### src/rtl/hazard_unit_if.sv
// Decode-side metadata and hazard controls between D stage and hazard_unit.
// master = pipeline/decode side, slave = hazard_unit.
interface hazard_unit_if;
  logic [4:0] dec_read_addr0;
  logic [4:0] dec_read_addr1;
  logic [1:0] dec_read_stage0;
  logic [1:0] dec_read_stage1;
  logic [4:0] dec_write_addr;
  logic [1:0] dec_write_stage;
  logic       stall;
  logic [1:0] fwd_d0;
  logic [1:0] fwd_d1;
  logic [1:0] fwd_e0;
  logic [1:0] fwd_e1;
  logic [1:0] fwd_m1;

  modport master (
    output dec_read_addr0, dec_read_addr1,
    output dec_read_stage0, dec_read_stage1,
    output dec_write_addr, dec_write_stage,
    input  stall, fwd_d0, fwd_d1,
    input  fwd_e0, fwd_e1, fwd_m1
  );

  modport slave (
    input  dec_read_addr0, dec_read_addr1,
    input  dec_read_stage0, dec_read_stage1,
    input  dec_write_addr, dec_write_stage,
    output stall, fwd_d0, fwd_d1,
    output fwd_e0, fwd_e1, fwd_m1
  );
endinterface

### src/rtl/hazard_unit.sv
// Stall/forward controller tracking writers in E, M, W slots.
// Optional HAZARD_STAT_EN adds a saturating stall_count output.
module hazard_unit (
  input  logic        clk,
  input  logic        reset,
  hazard_unit_if.slave hz
`ifdef HAZARD_STAT_EN
  ,
  output logic [31:0] stall_count
`endif
);

  localparam logic [1:0] STAGE_DECODE  = 2'd0;
  localparam logic [1:0] STAGE_EXECUTE = 2'd1;
  localparam logic [1:0] STAGE_MEM     = 2'd2;
  localparam logic [1:0] STAGE_MAX     = 2'd3;

  logic [4:0] e_wa, e_ra0, e_ra1;
  logic [1:0] e_ws;
  logic [4:0] m_wa, m_ra1;
  logic [1:0] m_ws;
  logic [4:0] w_wa;
  logic [1:0] w_ws;

  logic [1:0] nd0, nd1, ne0, ne1, nm1;
  logic       stall_w;

  // Nearest slot above stage c writing r; 0 = no match.
  function automatic logic [1:0] near(
    input logic [4:0] r,
    input logic [1:0] c,
    input logic [4:0] ea,
    input logic [4:0] ma,
    input logic [4:0] wa
  );
    near = STAGE_DECODE;
    if (r != 5'd0) begin
      if (c < STAGE_EXECUTE && ea == r)
        near = STAGE_EXECUTE;
      else if (c < STAGE_MEM && ma == r)
        near = STAGE_MEM;
      else if (wa == r)
        near = STAGE_MAX;
    end
  endfunction

  function automatic logic [1:0] ws_at(
    input logic [1:0] p,
    input logic [1:0] es,
    input logic [1:0] ms,
    input logic [1:0] wsv
  );
    unique case (p)
      STAGE_EXECUTE: ws_at = es;
      STAGE_MEM:     ws_at = ms;
      STAGE_MAX:     ws_at = wsv;
      default:       ws_at = 2'd0;
    endcase
  endfunction

  function automatic logic [1:0] sel(
    input logic [1:0] p,
    input logic [1:0] wsp
  );
    sel = (p != 2'd0 && p > wsp) ? p : 2'd0;
  endfunction

  // Only E/M producers can stall; W is always forwardable to D.
  function automatic logic hit(
    input logic [1:0] p,
    input logic [1:0] u,
    input logic [1:0] wsp
  );
    hit = (u != STAGE_MAX)
       && (p == STAGE_EXECUTE || p == STAGE_MEM)
       && ({1'b0, wsp} >= ({1'b0, u} + {1'b0, p}));
  endfunction

  always_comb begin
    nd0 = near(hz.dec_read_addr0, STAGE_DECODE,
               e_wa, m_wa, w_wa);
    nd1 = near(hz.dec_read_addr1, STAGE_DECODE,
               e_wa, m_wa, w_wa);
    ne0 = near(e_ra0, STAGE_EXECUTE, e_wa, m_wa, w_wa);
    ne1 = near(e_ra1, STAGE_EXECUTE, e_wa, m_wa, w_wa);
    nm1 = near(m_ra1, STAGE_MEM, e_wa, m_wa, w_wa);

    hz.fwd_d0 = sel(nd0, ws_at(nd0, e_ws, m_ws, w_ws));
    hz.fwd_d1 = sel(nd1, ws_at(nd1, e_ws, m_ws, w_ws));
    hz.fwd_e0 = sel(ne0, ws_at(ne0, e_ws, m_ws, w_ws));
    hz.fwd_e1 = sel(ne1, ws_at(ne1, e_ws, m_ws, w_ws));
    hz.fwd_m1 = sel(nm1, ws_at(nm1, e_ws, m_ws, w_ws));

    stall_w = hit(nd0, hz.dec_read_stage0,
                  ws_at(nd0, e_ws, m_ws, w_ws))
            | hit(nd1, hz.dec_read_stage1,
                  ws_at(nd1, e_ws, m_ws, w_ws));
    hz.stall = stall_w;
  end

  always_ff @(posedge clk) begin
    if (reset) begin
      e_wa  <= '0;
      e_ws  <= '0;
      e_ra0 <= '0;
      e_ra1 <= '0;
      m_wa  <= '0;
      m_ws  <= '0;
      m_ra1 <= '0;
      w_wa  <= '0;
      w_ws  <= '0;
    end else begin
      w_wa  <= m_wa;
      w_ws  <= m_ws;
      m_wa  <= e_wa;
      m_ws  <= e_ws;
      m_ra1 <= e_ra1;
      if (stall_w) begin
        e_wa  <= '0;
        e_ws  <= '0;
        e_ra0 <= '0;
        e_ra1 <= '0;
      end else begin
        e_wa  <= hz.dec_write_addr;
        e_ws  <= hz.dec_write_stage;
        e_ra0 <= hz.dec_read_addr0;
        e_ra1 <= hz.dec_read_addr1;
      end
    end
  end

`ifdef HAZARD_STAT_EN
  always_ff @(posedge clk) begin
    if (reset)
      stall_count <= '0;
    else if (stall_w && stall_count != 32'hFFFF_FFFF)
      stall_count <= stall_count + 32'd1;
  end
`endif

endmodule

### src/flat_wrapper.sv
// flat-port wrapper written by rule: the top's interface ports become plain ports
module hazard_unit_flat 
  (clk, reset, hz_dec_read_addr0, hz_dec_read_addr1, hz_dec_read_stage0, hz_dec_read_stage1, hz_dec_write_addr, hz_dec_write_stage, hz_stall, hz_fwd_d0, hz_fwd_d1, hz_fwd_e0, hz_fwd_e1, hz_fwd_m1);
  hazard_unit_if hz_i ();
  input  logic clk;
  input  logic reset;
  input wire logic [$bits(hz_i.dec_read_addr0)-1:0] hz_dec_read_addr0;
  input wire logic [$bits(hz_i.dec_read_addr1)-1:0] hz_dec_read_addr1;
  input wire logic [$bits(hz_i.dec_read_stage0)-1:0] hz_dec_read_stage0;
  input wire logic [$bits(hz_i.dec_read_stage1)-1:0] hz_dec_read_stage1;
  input wire logic [$bits(hz_i.dec_write_addr)-1:0] hz_dec_write_addr;
  input wire logic [$bits(hz_i.dec_write_stage)-1:0] hz_dec_write_stage;
  output wire logic [$bits(hz_i.stall)-1:0] hz_stall;
  output wire logic [$bits(hz_i.fwd_d0)-1:0] hz_fwd_d0;
  output wire logic [$bits(hz_i.fwd_d1)-1:0] hz_fwd_d1;
  output wire logic [$bits(hz_i.fwd_e0)-1:0] hz_fwd_e0;
  output wire logic [$bits(hz_i.fwd_e1)-1:0] hz_fwd_e1;
  output wire logic [$bits(hz_i.fwd_m1)-1:0] hz_fwd_m1;
  assign hz_i.dec_read_addr0 = hz_dec_read_addr0;
  assign hz_i.dec_read_addr1 = hz_dec_read_addr1;
  assign hz_i.dec_read_stage0 = hz_dec_read_stage0;
  assign hz_i.dec_read_stage1 = hz_dec_read_stage1;
  assign hz_i.dec_write_addr = hz_dec_write_addr;
  assign hz_i.dec_write_stage = hz_dec_write_stage;
  assign hz_stall = hz_i.stall;
  assign hz_fwd_d0 = hz_i.fwd_d0;
  assign hz_fwd_d1 = hz_i.fwd_d1;
  assign hz_fwd_e0 = hz_i.fwd_e0;
  assign hz_fwd_e1 = hz_i.fwd_e1;
  assign hz_fwd_m1 = hz_i.fwd_m1;
  hazard_unit u_core (.clk(clk), .reset(reset), .hz(hz_i));
endmodule
### config.mk
export PLATFORM = ihp-sg13g2
export DESIGN_NAME = hazard_unit_flat
export DESIGN_NICKNAME = d
export VERILOG_FILES = /design/src/rtl/hazard_unit_if.sv /design/src/rtl/hazard_unit.sv /design/src/flat_wrapper.sv
export SDC_FILE = /design/constraint.sdc
export NUM_CORES = 1
export LEC_CHECK = 0
export ABC_CLOCK_PERIOD_IN_PS = 3400
export BUFFER_PORTS_ARGS = -buffer_cell sg13g2_buf_2
export CAP_MARGIN = 20
export CORE_ASPECT_RATIO = 0.5
export CORE_MARGIN = 30
export CORE_UTILIZATION = 40
export DETAILED_ROUTE_END_ITERATION = 8
export SLEW_MARGIN = 20
export SYNTH_ARGS = -nofsm -noshare
export SYNTH_HDL_FRONTEND = slang
export SYNTH_SLANG_ARGS = --single-unit
### constraint.sdc
create_clock -name clk -period 3.4 [get_ports clk]
set_input_delay 0.68 -clock clk [delete_from_list [all_inputs] [get_ports clk]]
set_output_delay 0.68 -clock clk [all_outputs]
set_load 0.03 [all_outputs]
==> Word-level counts from Yosys, hierarchy flattened <==
Index checks and enable logic that the tools add are counted.
{ "word_totals": {"reg_bits": 36, "input_bits": 23, "out_inout_bits": 11, "word_cells": 95} }
{ "op_classes": {"add_sub_neg": 2, "magnitude_cmp": 7, "n_eq_ne": 28, "mux": 26, "bitwise_logic": 1, "reduce_logical": 22} }
{ "ops": {"columns": ["op", "count"], "rows": [
  ["$eq A5 B5 Y1", 11],
  ["$mux W2", 21],
  ["$pmux W2 S3", 5],
  ["$reduce_bool A5 Y1", 5],
  ["$eq A2 B2 Y1 const B", 10],
  ["$eq A2 B1 Y1 const B", 5],
  ["$gt A2 B2 Y1", 5],
  ["$reduce_bool A2 Y1", 5],
  ["$logic_and A1 B1 Y1", 9],
  ["$add A2 B2 Y3", 2],
  ["$ge A2 B3 Y1", 2],
  ["$ne A2 B2 Y1 const B", 2],
  ["$logic_or A1 B1 Y1", 2],
  ["$reduce_or A2 Y1", 1],
  ["$or A1 B1 Y1", 1]
]} }

==> Logic depth before layout (Yosys ltp) <==
Gate-level depths: netlist (run 1).
{ "depth": {"word_depth": 11, "mapped_depth": 7, "ltp_nobuf": 5} }

==> Worst setup path after synthesis (run 1) <==
No wires, ideal clock.
{ "synth_timing": {"path_type": "input port to output port", "startpoint": "input port hz_dec_read_addr1[1]", "endpoint": "output port hz_stall", "t_arrival_ps": 1617, "required_time_ps": 2720, "setup_slack_ps": 1103, "cell_stages": 7, "n_path_buf": 2, "path_cell_list": "nor4_2 and2_1 nor3_1 a221oi_1 buf_2 buf_8 nand3_1"} }
{ "synth_between": {"elab_chain_cells": 10, "elab_cells_between_ends": 18, "classes_between": "add/sub: 1; order compare: 1; eq/ne: 6; mux: 5; bitwise: 1; reduce/logical: 4"} }
{ "synth_rtl": {"columns": ["element", "line_no", "rtl"], "rows": [
  ["start: declaration", "flat_wrapper.sv:8", "input wire logic [$bits(hz_i.dec_read_addr1)-1:0] hz_dec_read_addr1;"],
  ["$eq A5 B5 Y1", "hazard_unit.sv:42", "else if (wa == r)"],
  ["$mux W2", "hazard_unit.sv:42", null],
  ["$mux W2", "hazard_unit.sv:40", "else if (c < STAGE_MEM && ma == r)"],
  ["$mux W2", "hazard_unit.sv:38", "if (c < STAGE_EXECUTE && ea == r)"],
  ["$mux W2 *", "hazard_unit.sv:37", "if (r != 5'd0) begin"],
  ["$eq A2 B2 Y1, or another cell as far along", "hazard_unit.sv:53", "unique case (p)"],
  ["$pmux W2 S3 / $logic_or A1 B1 Y1 (equally long branches)", "hazard_unit.sv:53, hazard_unit.sv:75", null],
  ["$ge A2 B3 Y1 / $logic_and A1 B1 Y1 (equally long branches)", "hazard_unit.sv:76, hazard_unit.sv:75", null],
  ["$logic_and A1 B1 Y1 *", "hazard_unit.sv:76", "&& ({1'b0, wsp} >= ({1'b0, u} + {1'b0, p}));"],
  ["$or A1 B1 Y1 *", "hazard_unit.sv:96", "| hit(nd1, hz.dec_read_stage1,"],
  ["end: declaration", "flat_wrapper.sv:13", "output wire logic [$bits(hz_i.stall)-1:0] hz_stall;"]
]} }
Mark *: on every way between the ends. The rest lies on a longest branch, timed or not.

==> Worst setup path after layout (run 1) <==
{ "layout_timing": {"startpoint": "input port hz_dec_read_addr1[0]", "endpoint": "output port hz_stall"} }
The elaborated chain is that of the path after synthesis.

==> results of run 1 <==
## critical path, stage by stage
cell	delay, ns
buf_2	0.10
xor2_1	0.11
nor3_1	0.19
a221oi_1	0.12
a221oi_1	0.42
nand3_1	0.15
buf_2	0.14
## flip-flops by register name, indices dropped and copies added, names as in the netlist
register and flops:
u_core.m_ws 2, u_core.m_wa 5, u_core.e_ra0 5, u_core.w_wa 5
u_core.m_ra1 5, u_core.w_ws 2, u_core.e_ws 2, u_core.e_wa 5
u_core.e_ra1 5
## power by group through the flow
stage	sequential (W)	clock [W]	combinational, W
floorplan	0.000607	0	0.0000826
global placement	0.000614	0	0.000110
detailed placement	0.000614	0	0.000112
CTS	0.000610	0.000320	0.000113
global route	0.000612	0.000337	0.000124
finish	0.000610	0.000315	0.000113
## layer usage
metal	GRT usage, %	routed length, um	vias to the layer above
Metal1	-	-	976
Metal2	10.82	4713	791
Metal3	6.919	3700	25
Metal4	0	143	0
Metal5	0	0	-
## final timing paths
kind,cells after the start,slack [ns],startpoint,end
worst max register to register,7,1.56,u_core.e_wa[4],u_core.e_ws[1]
worst min-delay path,2,0.32,u_core.m_ws[0],u_core.w_ws[0]
worst max-delay path,7,0.80,hz_dec_read_addr1[0],hz_stall
worst min register to register,2,0.32,u_core.m_ws[0],u_core.w_ws[0]
## through the flow
stage               hold WS (ns)  cells  util, %  instance area [um^2]  worst slack, ns
floorplan                 0.2644    277        -                  4375            1.103
global placement          0.3111    305    47.24                  4598           0.7949
detailed placement        0.3137    305    47.24                  4598           0.8034
CTS                       0.3203    318    49.65                  4832           0.8006
global route              0.3389    318    49.65                  4832           0.7205
finish                    0.3191    318    49.65                  4832           0.7952
## cell families (layout without fill, tap and decap cells)
kind of cell | count (synthesis) | in the layout | share of synthesized area (%)
AND/OR/NAND/NOR | 118 | 118 | 29.90
XOR/XNOR | 54 | 54 | 19.02
flip-flops | 36 | 36 | 42.80
buffers and inverters | 19 | 60 | 4.095
AO/OA/AOI/OAI | 12 | 12 | 3.126
multiplexers | 2 | 2 | 0.8807
other | 1 | 36 | 0.1761
## area by class of cell
cell class                      count  area, um^2  share of cell area, %
Inverter                            5       27.22                 0.5633
Sequential cell                    36        1764                  36.50
Multi-Input combinational cell    186        2181                  45.14
Timing Repair Buffer               42       364.7                  7.548
Clock inverter                      4       21.77                 0.4506
Clock buffer                        9       212.3                  4.394
Tie cell                           36       261.3                  5.407
## cell usage in the layout (no fill, tap or decap)
cell and n:
a21o_1 1, a21oi_1 6, a221oi_1 3, and2_1 7, and3_1 1, and4_1 14, and4_2 5, buf_1 9
buf_2 33, buf_8 9, dfrbpq_1 36, inv_1 9, mux2_1 2, nand2_1 2, nand2_2 1, nand3_1 7
nand3b_1 3, nand4_1 6, nor2_1 11, nor2_2 1, nor2b_1 37, nor3_1 10, nor3_2 2, nor4_1 7
nor4_2 1, o21ai_1 2, or2_1 2, or3_1 1, tiehi 36, xnor2_1 29, xor2_1 25
==> flow_metrics.env, run 1 <==
export IMPL_status="finished, final reports clean"
export IMPL_fmax_ghz=0.3839
export IMPL_slew_headroom_pct=81.01
export IMPL_cts_tree="built"
export IMPL_end_kind="primary output"
export IMPL_layout_area_overhead_vs_synth_pct=17.26
export IMPL_synth_top_area_share_pct=42.80
export IMPL_skew_ns=0.004034
export IMPL_drcViolationCount=0
export IMPL_yosysSeqAreaShare_pct=42.80
export IMPL_ys_seq_elements=36
export IMPL_dieWidth_um=203.5
export IMPL_n_antenna_cell=0
export IMPL_power_internal_w=0.0008471
export IMPL_vdd_drop_max_mv=3.366
export IMPL_overflow=0
export IMPL_die_area_um2=26820
export IMPL_synthMostInstantiatedCell="nor2b_1"
export IMPL_total_power_w=0.001038
export IMPL_antenna_found_initial=0
export IMPL_yosys_top_cells_count="37 x nor2b_1, 36 x dfrbpq_1, 29 x xnor2_1"
export IMPL_worstSetupStartpointType="input port"
export IMPL_first_pass_iters=4
export IMPL_place_gp_congestion=0.4897
export IMPL_setup_tns_ns=0
export IMPL_period_share_pct=76.61
export IMPL_nNetsFinal=339
export IMPL_clockBufferDepth=2
export IMPL_fp_dieH_um=131.8
export IMPL_synth_flop_cell="dfrbpq_1"
export IMPL_grtUsageTotal_pct=4.328
export IMPL_synth_warning_count=1
export IMPL_slew_viol_final=0
export IMPL_p_seq_share_pct=58.8
export IMPL_synthCells=242
export IMPL_netlist_area_um2=4121
export IMPL_combinationalPowerShare_pct=10.9
export IMPL_wl_per_cell_um=26.91
export IMPL_rsz0062_at_grt="no"
export IMPL_drv_fanout=0
export IMPL_cts_htree_levels=3
export IMPL_post_route_min_period_ns=2.605
export IMPL_route_antenna_remaining_nets=0
export IMPL_cts_buffers=9
export IMPL_netlist_top_cells_area="dfrbpq_1 43%, xnor2_1 10%, xor2_1 8.8%"
export IMPL_cts_setup_buffers=0
export IMPL_ctsResizeCount=0
export IMPL_fillCellCount=577
export IMPL_drive_gt1_share_pct=16.35
export IMPL_routed_wl_mm=8.557
export IMPL_worst_pin_slew_ns=0.4763
export IMPL_postCtsHoldBufs=0
export IMPL_hold_class="reg -> reg"
export IMPL_grt_first_pass_wirelength_mm=13.04
export IMPL_io_pins=34
export IMPL_start_util_pct=42.34
export IMPL_synth_cell_types=33
export IMPL_tap_cells=0
export IMPL_clock_sinks=36
export IMPL_grt_max_degree=9
export IMPL_port_buffers=33
export IMPL_hpwlAfterDp_mm=6.613
export IMPL_vias=1792
export IMPL_setup_viol=0
export IMPL_power_frac_clock_pct=30.4
export IMPL_num_rows=18
export IMPL_viasPerCell=5.635
export IMPL_power_switching_w=0.0001903
export IMPL_clk_latency_ns=0.17
export IMPL_p_leak_nw=327.0
export IMPL_arrival_ns=1.92
export IMPL_swShare_pct=18.34
export IMPL_required_ns=2.72
export IMPL_cts_root_buffer="buf_8"
export IMPL_grt_pass1_vias=1887
export IMPL_powerDensity_nw_per_um2=214.8
export IMPL_coreArea_um2=9732
export IMPL_avgSynthCellArea_um2=17.03
export IMPL_drt_iter0_drc=88
export IMPL_path_max_fanout=5
export IMPL_finalHoldViolCount=0
export IMPL_drv_cap=0
export IMPL_criticalPathCategory="in -> out"
export IMPL_synth_largest_area_cell="dfrbpq_1"
export IMPL_cts_clk_slew_worst_paths_ns=0.03
(Power assumes the default switching activity.)
==> run 2, diff against run 1 <==
- ABC_CLOCK_PERIOD_IN_PS: 3400 -> 2290
- clock period: 3.4 -> 2.29 ns (I/O delays scaled with it)
==> run 2 against run 1 <==
Effect of this change:
- die area unchanged
- first-iteration DRC count grew 3.4%
- critical endpoint unchanged
- largest power group unchanged
- wire length is 1.3% higher
- clock power is 48% higher
- total power is 48% higher
- worst hold slack barely moved
- critical path type unchanged
- flip-flop and latch count unchanged
- combinational power is 50% higher
- via count rose by 1.3%
==> flow_metrics.env, run 2 (same netlist as run 1, synthesis figures left out) <==
export IMPL_status="finished, final reports clean"
export IMPL_criticalPathCategory="in -> out"
export IMPL_powerDensity_nw_per_um2=316.8
export IMPL_drv_fanout=0
export IMPL_grt_pass1_vias=1876
export IMPL_overflow=0
export IMPL_drive_gt1_share_pct=16.15
export IMPL_postCtsHoldBufs=0
export IMPL_ctsResizeCount=0
export IMPL_dieWidth_um=203.5
export IMPL_tap_cells=0
export IMPL_nNetsFinal=343
export IMPL_finalHoldViolCount=0
export IMPL_grt_util_metal3_pct=6.779
export IMPL_dp_cells=309
export IMPL_cts_buffers=9
export IMPL_stdcell_area_um2=4861
export IMPL_metal2_usage_pct=11.15
export IMPL_required_ns=1.83
export IMPL_clock_sinks=36
export IMPL_grt_util_metal4_pct=0
export IMPL_cp_endpoint="hz_stall"
export IMPL_cts_setup_buffers=0
export IMPL_die_area_um2=26820
export IMPL_cts_root_buffer="buf_8"
export IMPL_drt_iter0_drc=91
export IMPL_vdd_drop_max_mv=2.020
export IMPL_io_pins=34
export IMPL_cts_htree_levels=3
export IMPL_total_power_w=0.001540
export IMPL_start_util_pct=42.34
export IMPL_rr_worst_depth=8
export IMPL_drv_cap=0
export IMPL_route_antenna_remaining_nets=0
export IMPL_n_antenna_cell=0
export IMPL_grt_first_pass_wirelength_mm=13.10
export IMPL_coreArea_um2=9732
export IMPL_path_cells="buf_2, xor2_1, nor3_1, a221oi_1, a221oi_1, nand3_1, buf_2"
export IMPL_grtUsageTotal_pct=4.360
export IMPL_r2r_start="u_core.m_wa[0]"
export IMPL_hpwlAfterDp_mm=6.796
export IMPL_fp_dieH_um=131.8
export IMPL_fmax_ghz=0.5251
export IMPL_setup_viol=0
export IMPL_setup_tns_ns=0
export IMPL_port_buffers=33
export IMPL_place_gp_congestion=0.4904
export IMPL_viasPerCell=5.637
export IMPL_skew_ns=0.002639
export IMPL_period_share_pct=83.16
export IMPL_slowest_delay_ns=0.22
export IMPL_vias=1815
export IMPL_slew_headroom_pct=90.31
export IMPL_instances_no_fill=322
export IMPL_wl_per_cell_um=26.91
export IMPL_arrival_ns=1.45
export IMPL_rr_endpoint="u_core.e_ws[1]"
export IMPL_hold_class="reg -> reg"
export IMPL_post_route_min_period_ns=1.904
export IMPL_layout_area_overhead_vs_synth_pct=17.97
export IMPL_worstSetupStartpointType="input port"
export IMPL_final_common_cell="nor2b_1"
export IMPL_p_leak_nw=322.7
export IMPL_slowest_stage="a221oi_1"
export IMPL_placed_area_um2=4627
export IMPL_clk_latency_ns=0.17
export IMPL_grt_max_degree=9
export IMPL_rsz0062_at_grt="no"
export IMPL_cts_tree="built"
export IMPL_first_pass_iters=4
export IMPL_worst_hold_slack_ns=0.3189
export IMPL_num_rows=18
export IMPL_drcViolationCount=0
export IMPL_top_usage_layer="Metal2"
export IMPL_clockBufferDepth=2
export IMPL_r2r_slack_ns=0.71
export IMPL_routed_wl_mm=8.666
export IMPL_antenna_found_initial=0
export IMPL_path_max_fanout=5
export IMPL_cts_clk_slew_worst_paths_ns=0.03
export IMPL_layout_common_cells="37 x nor2b_1, 36 x dfrbpq_1, 36 x tiehi"
export IMPL_slew_viol_final=0
export IMPL_worst_pin_slew_ns=0.2430
export IMPL_end_kind="primary output"
export IMPL_cp_startpoint="hz_dec_read_addr1[0]"
run 2: cell count changes in the layout (fill, tap and decap cells not counted):
| cell | delta |
|---|---|
| buf_1 | +4 |
run 2: worst max-delay path: cells and delay by family:
kind / cells / cell delay (ns)
compound gates: 2 / 0.34
simple gates: 2 / 0.31
xor+xnor: 1 / 0.11
buf+inv: 2 / 0.23
run 2: per-stage QoR:
step	worst slack, ns	utilization (%)
after detailed placement	0.3891	47.54
after global placement	0.4151	47.54
after floorplan	0.4374	-
after global routing	0.3290	49.94
after CTS	0.3820	49.94
final	0.3857	49.94
run 2: worst min-delay path by stage:
stage	startpoint	cells past startpoint	slack, ns	endpoint
final	u_core.e_ra1[2]	1	0.32	u_core.m_ra1[2]
after global routing	u_core.e_ra1[3]	1	0.33	u_core.m_ra1[3]
after CTS	u_core.e_ra1[2]	1	0.32	u_core.m_ra1[2]
after detailed placement	u_core.e_ra1[2]	1	0.31	u_core.m_ra1[2]
after global placement	u_core.e_ra1[2]	1	0.31	u_core.m_ra1[2]
after floorplan	u_core.m_ws[0]	2	0.26	u_core.w_ws[0]
run 2: power breakdown:
group	total (W)	switching, W	internal [W]
registers	0.000905	0.0000241	0.000881
logic	0.000169	0.0000853	0.0000834
clock network	0.000466	0.000172	0.000293
run 2: metal layers:
metal / vias up / wire, um
Metal1: 982 / -
Metal2: 807 / 4855
Metal3: 26 / 3719
Metal4: 0 / 92
Metal5: - / 0
run 2: cell type report:
type	count	area, um^2
fillers	583	4872
repair buffers	46	393.7
clock buffers	9	212.3
multi-input cells	186	2181
tie cells	36	261.3
inverters	5	27.22
clock inverters	4	21.77
flip-flops and latches	36	1764
